==> src/rtl/im2col_pkg.sv <==
// +-----------------------------------------------------------------------------+
// | im2col_pkg : shared FSM state type and geometry helpers for im2col_window_gen |
// | Revision   : 1.0                                                             |
// +-----------------------------------------------------------------------------+
`default_nettype none

package im2col_pkg;

  typedef enum logic [1:0] {
    IDLE  = 2'd0,
    RUN   = 2'd1,
    DRAIN = 2'd2,
    DONE  = 2'd3
  } im2col_state_t;

  function automatic int out_dim(input int img, input int k, input int stride, input int pad);
    return (img + 2 * pad - k) / stride + 1;
  endfunction

  // Counter width that never collapses to zero bits for a range of n values.
  function automatic int cnt_w(input int n);
    return (n > 1) ? $clog2(n) : 1;
  endfunction

endpackage

`default_nettype wire

==> src/rtl/im2col_line_buf.sv <==
// +-----------------------------------------------------------------------------+
// | im2col_line_buf : K-1 row RAMs on one column address, taps oldest row first  |
// | Revision        : 1.0                                                        |
// +-----------------------------------------------------------------------------+
`default_nettype none

module im2col_line_buf
  import im2col_pkg::*;
#(
  parameter int DATA_W = 16,
  parameter int IMG_W  = 28,
  parameter int K      = 5
) (
  input  logic                      clk,
  input  logic                      wr_en_i,
  input  logic [cnt_w(IMG_W)-1:0]   col_i,
  input  logic [DATA_W-1:0]         data_i,
  output logic [DATA_W-1:0]         taps_o [K-1]
);

  logic [DATA_W-1:0] mem_q [K-1][IMG_W];

  // Each column slot ripples one row older on every write, so the rows never need renaming.
  always_ff @(posedge clk) begin
    if (wr_en_i) begin
      for (int r = 0; r < K - 2; r++) begin
        mem_q[r][col_i] <= mem_q[r+1][col_i];
      end
      mem_q[K-2][col_i] <= data_i;
    end
  end

  always_comb begin
    for (int r = 0; r < K - 1; r++) begin
      taps_o[r] = mem_q[r][col_i];
    end
  end

endmodule

`default_nettype wire

==> src/rtl/im2col_window_gen.sv <==
// +-----------------------------------------------------------------------------+
// | im2col_window_gen : streams KxK windows from a row-major pixel stream        |
// | Option IM2COL_ZERO_PAD_EN adds an implicit (K-1)/2 zero border.              |
// | Revision          : 1.0                                                      |
// +-----------------------------------------------------------------------------+
`default_nettype none

module im2col_window_gen
  import im2col_pkg::*;
#(
  parameter int DATA_W = 16,
  parameter int IMG_W  = 28,
  parameter int IMG_H  = 28,
  parameter int K      = 5,
  parameter int STRIDE = 1
) (
  input  logic                       clk,
  input  logic                       rst,
  input  logic                       start,
  input  logic                       pix_valid,
  output logic                       pix_ready,
  input  logic [DATA_W-1:0]          pix_data,
  output logic                       win_valid,
  input  logic                       win_ready,
  output logic [DATA_W-1:0]          win [K*K],
  output logic [$clog2(IMG_H)-1:0]   win_row,
  output logic [$clog2(IMG_W)-1:0]   win_col,
  output logic                       busy,
  output logic                       done
);

`ifdef IM2COL_ZERO_PAD_EN
  localparam int C_PAD = (K - 1) / 2;
`else
  localparam int C_PAD = 0;
`endif
  localparam int C_PW = IMG_W + 2 * C_PAD;
  localparam int C_PH = IMG_H + 2 * C_PAD;
  localparam int C_CW = cnt_w(C_PW);
  localparam int C_RW = cnt_w(C_PH);
  localparam int C_SW = cnt_w(STRIDE);

  localparam logic [C_CW-1:0] C_COL_LAST = C_CW'(C_PW - 1);
  localparam logic [C_RW-1:0] C_ROW_LAST = C_RW'(C_PH - 1);
  localparam logic [C_CW-1:0] C_COL_KM1  = C_CW'(K - 1);
  localparam logic [C_RW-1:0] C_ROW_KM1  = C_RW'(K - 1);
  localparam logic [C_SW-1:0] C_SM1      = C_SW'(STRIDE - 1);

  im2col_state_t state_q, state_d;

  logic [C_CW-1:0]            col_q;
  logic [C_RW-1:0]            row_q;
  logic [C_SW-1:0]            scol_q, srow_q;
  logic [$clog2(IMG_W)-1:0]   ocol_q, win_col_q;
  logic [$clog2(IMG_H)-1:0]   orow_q, win_row_q;
  logic                       win_valid_q, win_valid_d;
  logic [DATA_W-1:0]          sr_q [K*K];

  logic [DATA_W-1:0]          taps [K-1];
  logic [DATA_W-1:0]          new_col [K];
  logic                       room, pad_slot, adv, emit, last_pix;
  logic                       col_hit, row_hit, frame_start;
  logic [DATA_W-1:0]          pix_eff;

`ifdef IM2COL_ZERO_PAD_EN
  localparam logic [C_CW-1:0] C_COL_P   = C_CW'(C_PAD);
  localparam logic [C_RW-1:0] C_ROW_P   = C_RW'(C_PAD);
  localparam logic [C_CW-1:0] C_COL_END = C_CW'(IMG_W + C_PAD);
  localparam logic [C_RW-1:0] C_ROW_END = C_RW'(IMG_H + C_PAD);
  assign pad_slot = (col_q < C_COL_P) || (col_q >= C_COL_END) ||
                    (row_q < C_ROW_P) || (row_q >= C_ROW_END);
`else
  assign pad_slot = 1'b0;
`endif

  assign room        = !win_valid_q || win_ready;
  assign pix_ready   = (state_q == RUN) && room && !pad_slot;
  assign adv         = (state_q == RUN) && room && (pad_slot || pix_valid);
  assign pix_eff     = pad_slot ? '0 : pix_data;
  assign col_hit     = (col_q >= C_COL_KM1) && (scol_q == '0);
  assign row_hit     = (row_q >= C_ROW_KM1) && (srow_q == '0);
  assign emit        = adv && col_hit && row_hit;
  assign last_pix    = adv && (col_q == C_COL_LAST) && (row_q == C_ROW_LAST);
  assign win_valid_d = emit || (win_valid_q && !win_ready);
  assign frame_start = (state_q == IDLE) && start;

  im2col_line_buf #(
    .DATA_W (DATA_W),
    .IMG_W  (C_PW),
    .K      (K)
  ) u_line_buf (
    .clk     (clk),
    .wr_en_i (adv),
    .col_i   (col_q),
    .data_i  (pix_eff),
    .taps_o  (taps)
  );

  always_comb begin
    for (int r = 0; r < K - 1; r++) begin
      new_col[r] = taps[r];
    end
    new_col[K-1] = pix_eff;
  end

  always_comb begin
    state_d = state_q;
    case (state_q)
      IDLE:    if (start) state_d = RUN;
      RUN:     if (last_pix) state_d = win_valid_d ? DRAIN : DONE;
      DRAIN:   if (win_valid_q && win_ready) state_d = DONE;
      DONE:    state_d = IDLE;
      default: state_d = IDLE;
    endcase
  end

  always_ff @(posedge clk or posedge rst) begin
    if (rst) begin
      state_q     <= IDLE;
      win_valid_q <= 1'b0;
      col_q       <= '0;
      row_q       <= '0;
      scol_q      <= '0;
      srow_q      <= '0;
      ocol_q      <= '0;
      orow_q      <= '0;
      win_col_q   <= '0;
      win_row_q   <= '0;
      for (int e = 0; e < K * K; e++) sr_q[e] <= '0;
    end else begin
      state_q     <= state_d;
      win_valid_q <= win_valid_d;
      if (frame_start) begin
        col_q  <= '0;
        row_q  <= '0;
        scol_q <= '0;
        srow_q <= '0;
        ocol_q <= '0;
        orow_q <= '0;
      end else if (adv) begin
        for (int r = 0; r < K; r++) begin
          for (int c = 0; c < K - 1; c++) sr_q[r*K+c] <= sr_q[r*K+c+1];
          sr_q[r*K+K-1] <= new_col[r];
        end
        if (emit) begin
          win_row_q <= orow_q;
          win_col_q <= ocol_q;
        end
        // Stride phases are down-counters that restart at zero at the first legal index.
        if (col_q == C_COL_LAST) begin
          col_q  <= '0;
          scol_q <= '0;
          ocol_q <= '0;
          row_q  <= row_q + 1'b1;
          if (row_q >= C_ROW_KM1) begin
            srow_q <= (srow_q == '0) ? C_SM1 : srow_q - 1'b1;
            if (srow_q == '0) orow_q <= orow_q + 1'b1;
          end
        end else begin
          col_q <= col_q + 1'b1;
          if (col_q >= C_COL_KM1) begin
            scol_q <= (scol_q == '0) ? C_SM1 : scol_q - 1'b1;
            if (scol_q == '0) ocol_q <= ocol_q + 1'b1;
          end
        end
      end
    end
  end

  always_comb begin
    for (int e = 0; e < K * K; e++) win[e] = sr_q[e];
  end

  assign win_valid = win_valid_q;
  assign win_row   = win_row_q;
  assign win_col   = win_col_q;
  assign busy      = (state_q == RUN) || (state_q == DRAIN);
  assign done      = (state_q == DONE);

endmodule

`default_nettype wire

==> config.mk <==
export PLATFORM = ihp-sg13g2
export DESIGN_NAME = im2col_window_gen
export DESIGN_NICKNAME = d
export VERILOG_FILES = /design/src/rtl/im2col_pkg.sv /design/src/rtl/im2col_line_buf.sv /design/src/rtl/im2col_window_gen.sv
export SDC_FILE = /design/constraint.sdc
export NUM_CORES = 2
export LEC_CHECK = 0
export ABC_AREA = 0
export BUFFER_PORTS_ARGS = -buffer_cell sg13g2_buf_2
export CORE_MARGIN = 20
export CORE_UTILIZATION = 65
export CTS_CLUSTER_SIZE = 8
export DETAILED_ROUTE_END_ITERATION = 10
export GPL_ROUTABILITY_DRIVEN = 0
export MAX_ROUTING_LAYER = Metal4
export PLACE_DENSITY = 0.87
export SYNTH_ARGS = -nofsm -noshare
export SYNTH_HDL_FRONTEND = slang
export SYNTH_SLANG_ARGS = --single-unit
==> constraint.sdc <==
create_clock -name clk -period 18.2 [get_ports clk]
set_clock_uncertainty 0.2 [all_clocks]
set_input_delay 2.73 -clock clk [delete_from_list [all_inputs] [get_ports clk]]
set_output_delay 2.73 -clock clk [all_outputs]
set_load 0.005 [all_outputs]
# Yosys cells after proc, flatten, opt, wreduce, memory -nomap -nowiden
# Memories as Yosys holds them, arrays and structs flattened.
# Index checks and enable logic that the tools add are counted.
# word_totals
out_inout_bits	414
inputBits	21
elab_cells	137
n_memories	1
regBits	435
ramBits	1792
# classes
n_reduce_logical	30
muxes	47
order_cmp	4
bitwise_logic	4
n_eq_ne	10
addsub	6
# mem_list
memory	words	word_bits	read_ports	rd_clocked_by_memory_dff	write_ports	line	source
u_line_buf.mem_q	4	448	4	0	4	im2col_line_buf.sv:21	logic [DATA_W-1:0] mem_q [K-1][IMG_W];
# ops
cell	n
$mux 448	1
$bmux 16 s5	4
$mux 16	9
$demux 16 s5	1
$mux 5	16
$add 5x1->5 const B	4
$logic_and 1x1->1	12
$mux 1	12
$reduce_and 3->1	4
$eq 5x5->1 const B	2
$ge 5x3->1 const B	2
$pmux 2 s4	1
$ge 6x6->1 const B	1
$lt 6x1->1 const B	1
$mux 2	3
$ne 2x2->1 const B	3
$not 5->6	1
$reduce_and 2->1	3
$reduce_bool 2->1	3
$eq 2x2->1 const B	2
$reduce_and 4->1	1
$logic_or 1x1->1	3
$ne 3x1->1 const B	1
$not 1->1	3
6 further kinds	8

# Depth between registers and ports, before layout
# logic_depth
depth_word	10
mapped_depth	12
ltp_nobuf	5

# Hierarchy
# A second synthesis with hierarchy kept.
# unflattened
cells_unflattened	8409
hier_area_um2	196501.4
# modules_own_cells
module	seq_area_each_um2	area_each_um2	n_inst	cells_each
im2col_line_buf	87787.9	165602.2	1	7382
im2col_window_gen	21212.2	30899.2	1	1027

# Least setup slack after synthesis
# Ideal clock, no wire load.
# synth_timing
path_type	input to output
from	input port win_ready
to	output port pix_ready
t_required_ns	15.270
stages	3
n_path_buf	1
t_arrival_ns	2.931
slack_ns	12.339
cell_sequence	nor2b_1 buf_4 nor2_1
# synth_via
elab_chain_cells	2
# synth_lines
item	line	source
start, declared	im2col_window_gen.sv:24	input logic win_ready,
$logic_or 1x1->1	im2col_window_gen.sv:76	assign room = !win_valid_q || win_ready;
$logic_and 1x1->1	im2col_window_gen.sv:77	assign pix_ready = (state_q == RUN) && room && !pad_slot;
end, declared	im2col_window_gen.sv:21	output logic pix_ready,
# No other way between the ends.

# Worst setup path in the final report
# Ends and elaborated chain as after synthesis.

==> flow_summary.ini <==
[critical_path]
crit_slowest_cell = nor2b_1
rr_startpoint = col_q[1]
cp_max_fo = 7
rr_endpoint = u_line_buf.mem_q[1][371]
crit_top_cell = buf_2
crit_path_end_kind = output pin
cp-start-kind = primary input
rr_worst_depth = 15
critPathTopFamily = simple AND/OR/NAND/NOR gates
crit_buf_inv = 2
crit_type = in -> out
worstPathCellList = buf_2 -> nor2b_1 -> nor2_1 -> buf_2
reg2reg_setup_slack_ps = 12980
slowest_delay_ps = 340
crit_arrival_ps = 3350
required_ps = 15270

[clocking]
cts_made_buffers = 360
clk_pin_slew_ps = 20
ctsHoldBuffers = 0
cts_resized = 0
cts_setup_buffers = 0
cts_sinks = 2225
cts_tree = done
h-tree-depth = 6
clockBufferDepth = 4
clk_latency_ps = 530
cts_root_buffer = buf_16

[grt]
antenna_found_initial = 1
grt_overflow = 0
use_metal2_pct = 42.3
grtUsagemetal3_pct = 25.8
gr-max-usage-layer = Metal2
grt_pass1_vias = 77903
grt_max_degree = 17
grt_pass1_wl_microns = 675000
grt_usage_pct = 23.5
grt_util_metal4_pct = 1.79

[sta]
fin_crit_ps = 6280
max_freq_mhz = 159
min_period_over_period_pct = 34.5
drv_fanout = 1
tns_ps = 0
slew_viol_final = 0
setup_violations = 0
slew_headroom_pct = 39.5
worst-slew-pin-transition_ps = 1520
rsz0062_at_grt = no
hold_viol_final = 0

[run]
max_cap_viol_count = 0

[floorplan]
start_util_pct = 65.6
fp.dieH_microns = 582
rows = 142
core_area_sq_um = 291000
pin_count = 435
dieArea_sq_um = 338000
taps = 0
die_w_microns = 582

[power_and_ir_drop]
power_density_nw_per_um2 = 88.4
ir_drop_mv = 1.90
power.leakage_nw = 6480

[hold_path]
worstHoldPathCells = 2
worstHoldStart = u_line_buf.mem_q[2][226]
holdPathEnd = u_line_buf.mem_q[2][226]
min-delay-path-class = reg -> reg

[place]
portBuffers = 434
placed_area_sq_um = 199000
place_hpwl_microns = 316000

[synth]
avgSynthCellArea_sq_um = 22.5
ys_seq_elements = 2225
yosys-top-cells-area = dfrbpq_1 57%, mux2_1 12%, buf_8 4.2%
synthFlopType = dfrbpq_1
synth.largest_area_cell = dfrbpq_1
yosysWarnings = 1
ys_seq_area_share_pct = 57.1
synth_cell_types = 38
synth_top_area_share_pct = 57.1
synthCells = 8472
synth_area_sq_um = 191000

[layout]
fillers = 9924
area_delta_synth_final_pct = 14.1
layout_common_cells = 2225 x dfrbpq_1, 1792 x tiehi, 1298 x mux2_1, 1163 x buf_1, 1013 x nor2_1
multi_input_area_sq_um = 64800
regArea_sq_um = 109000
final_common_cell = dfrbpq_1
drive_gt1_share_pct = 9.16
fin_nets = 11295
design_area_sq_um = 218000

[route]
vias_per_cell = 7.14
vias = 80763
drc = 0
drt_iter0_markers = 7279
wl_microns = 467000
first_pass_iters = 5
ant_nets = 0
routedWlPerCell_microns = 41.3

[outcome]
failed_checks = fanout limit
status = finished, violations left
[kinds of logic (layout without fill, tap and decap cells)]
family	Yosys count	after routing	synth area share [%]
DFF	2225	2225	57.1
and+or+nand+nor	2175	2175	9.41
AOI/OAI and AO/OA	1584	1584	8.16
muxes	1497	1497	16.3
buffers and inverters	981	2033	8.88
xor gates and xnor gates	9	9	0.0685
other	1	1793	0.00380
[worst min-delay path: cells and delay by family (launching register included)]
family	cells	cell delay, ps
flops	1	170
compound gates	1	40
simple gates	1	40
[Yosys cell counts (3+ instances only)]
cell type  number
dfrbpq_1     2225
mux2_1       1298
nor2_1       1013
a21oi_1       761
nand2_1       536
o21ai_1       533
buf_8         342
buf_4         311
nand3_1       281
mux4_1        199
a21oi_2       160
buf_2         160
a22oi_1       102
buf_1          89
and4_1         64
nand2b_1       49
nand4_1        48
buf_16         46
and2_1         42
inv_1          33
a221oi_1       25
nor4_2         24
nor4_1         20
and3_1         17
nor2b_1        17
or4_1          17
nand3b_1       11
nor3_1         10
xor2_1          8
or2_1           7
nor2_2          6
nand2_2         4
a21o_1          3
nor2b_2         3
nor3_2          3
or3_1           3
[worst max-delay path by stage]
stage	startpoint	to	slack [ps]	cells after the start
after global routing	win_ready	pix_ready	11880	4
after global placement	win_ready	pix_ready	12010	4
final	win_ready	pix_ready	11920	4
after detailed placement	win_ready	pix_ready	12000	4
after CTS	win_ready	pix_ready	11960	4
after floorplan	rst	col_q[0]	7780	1
[power by group]
group	total, mW	switching [mW]	internal [mW]
Combinational	5.07	3.05	2.02
Clock	4.80	1.59	3.21
Sequential	9.37	0.676	8.69
[per-stage QoR]
| step | instances | power [mW] | setup WS (ps) | utilization (%) | hold slack [ps] |
|---|---|---|---|---|---|
| after floorplan | 10263 | 13.2 | 7780 | - | 60.3 |
| after global placement | 10912 | 13.9 | 12010 | 68.6 | 69.4 |
| after detailed placement | 10912 | 14.1 | 12000 | 68.6 | 75.4 |
| after CTS | 11315 | 19.0 | 11960 | 74.9 | 82.6 |
| after global routing | 11315 | 19.7 | 11880 | 74.9 | 68.7 |
| final | 11316 | 19.2 | 11920 | 74.9 | 81.8 |
[flip-flops by register name, indices dropped and copies added (netlist names)]
signal            flops
u_line_buf.mem_q   1792
win                 400
col_q                 5
ocol_q                5
orow_q                5
row_q                 5
win_col               5
win_row               5
state_q               2
win_valid             1
[final cells by class]
| class | instances | share of cell area [%] |
|---|---|---|
| inverters | 33 | 0.0825 |
| flip-flops and latches | 2225 | 50.1 |
| clock inverters | 1 | 0.00250 |
| repair buffers | 1597 | 5.69 |
| tie cells | 1792 | 5.98 |
| multi-input cells | 5265 | 29.8 |
| diodes | 1 | 0.00250 |
| clock buffers | 402 | 8.38 |
[layer usage]
layer	share of wire [%]	wire length, microns	vias to the layer above
Metal1	-	-	35427
Metal2	48	225000	39933
Metal3	43	199000	5403
Metal4	9.2	42800	0
Metal5	0	0	-
Power figures use the tool's default switching activity.
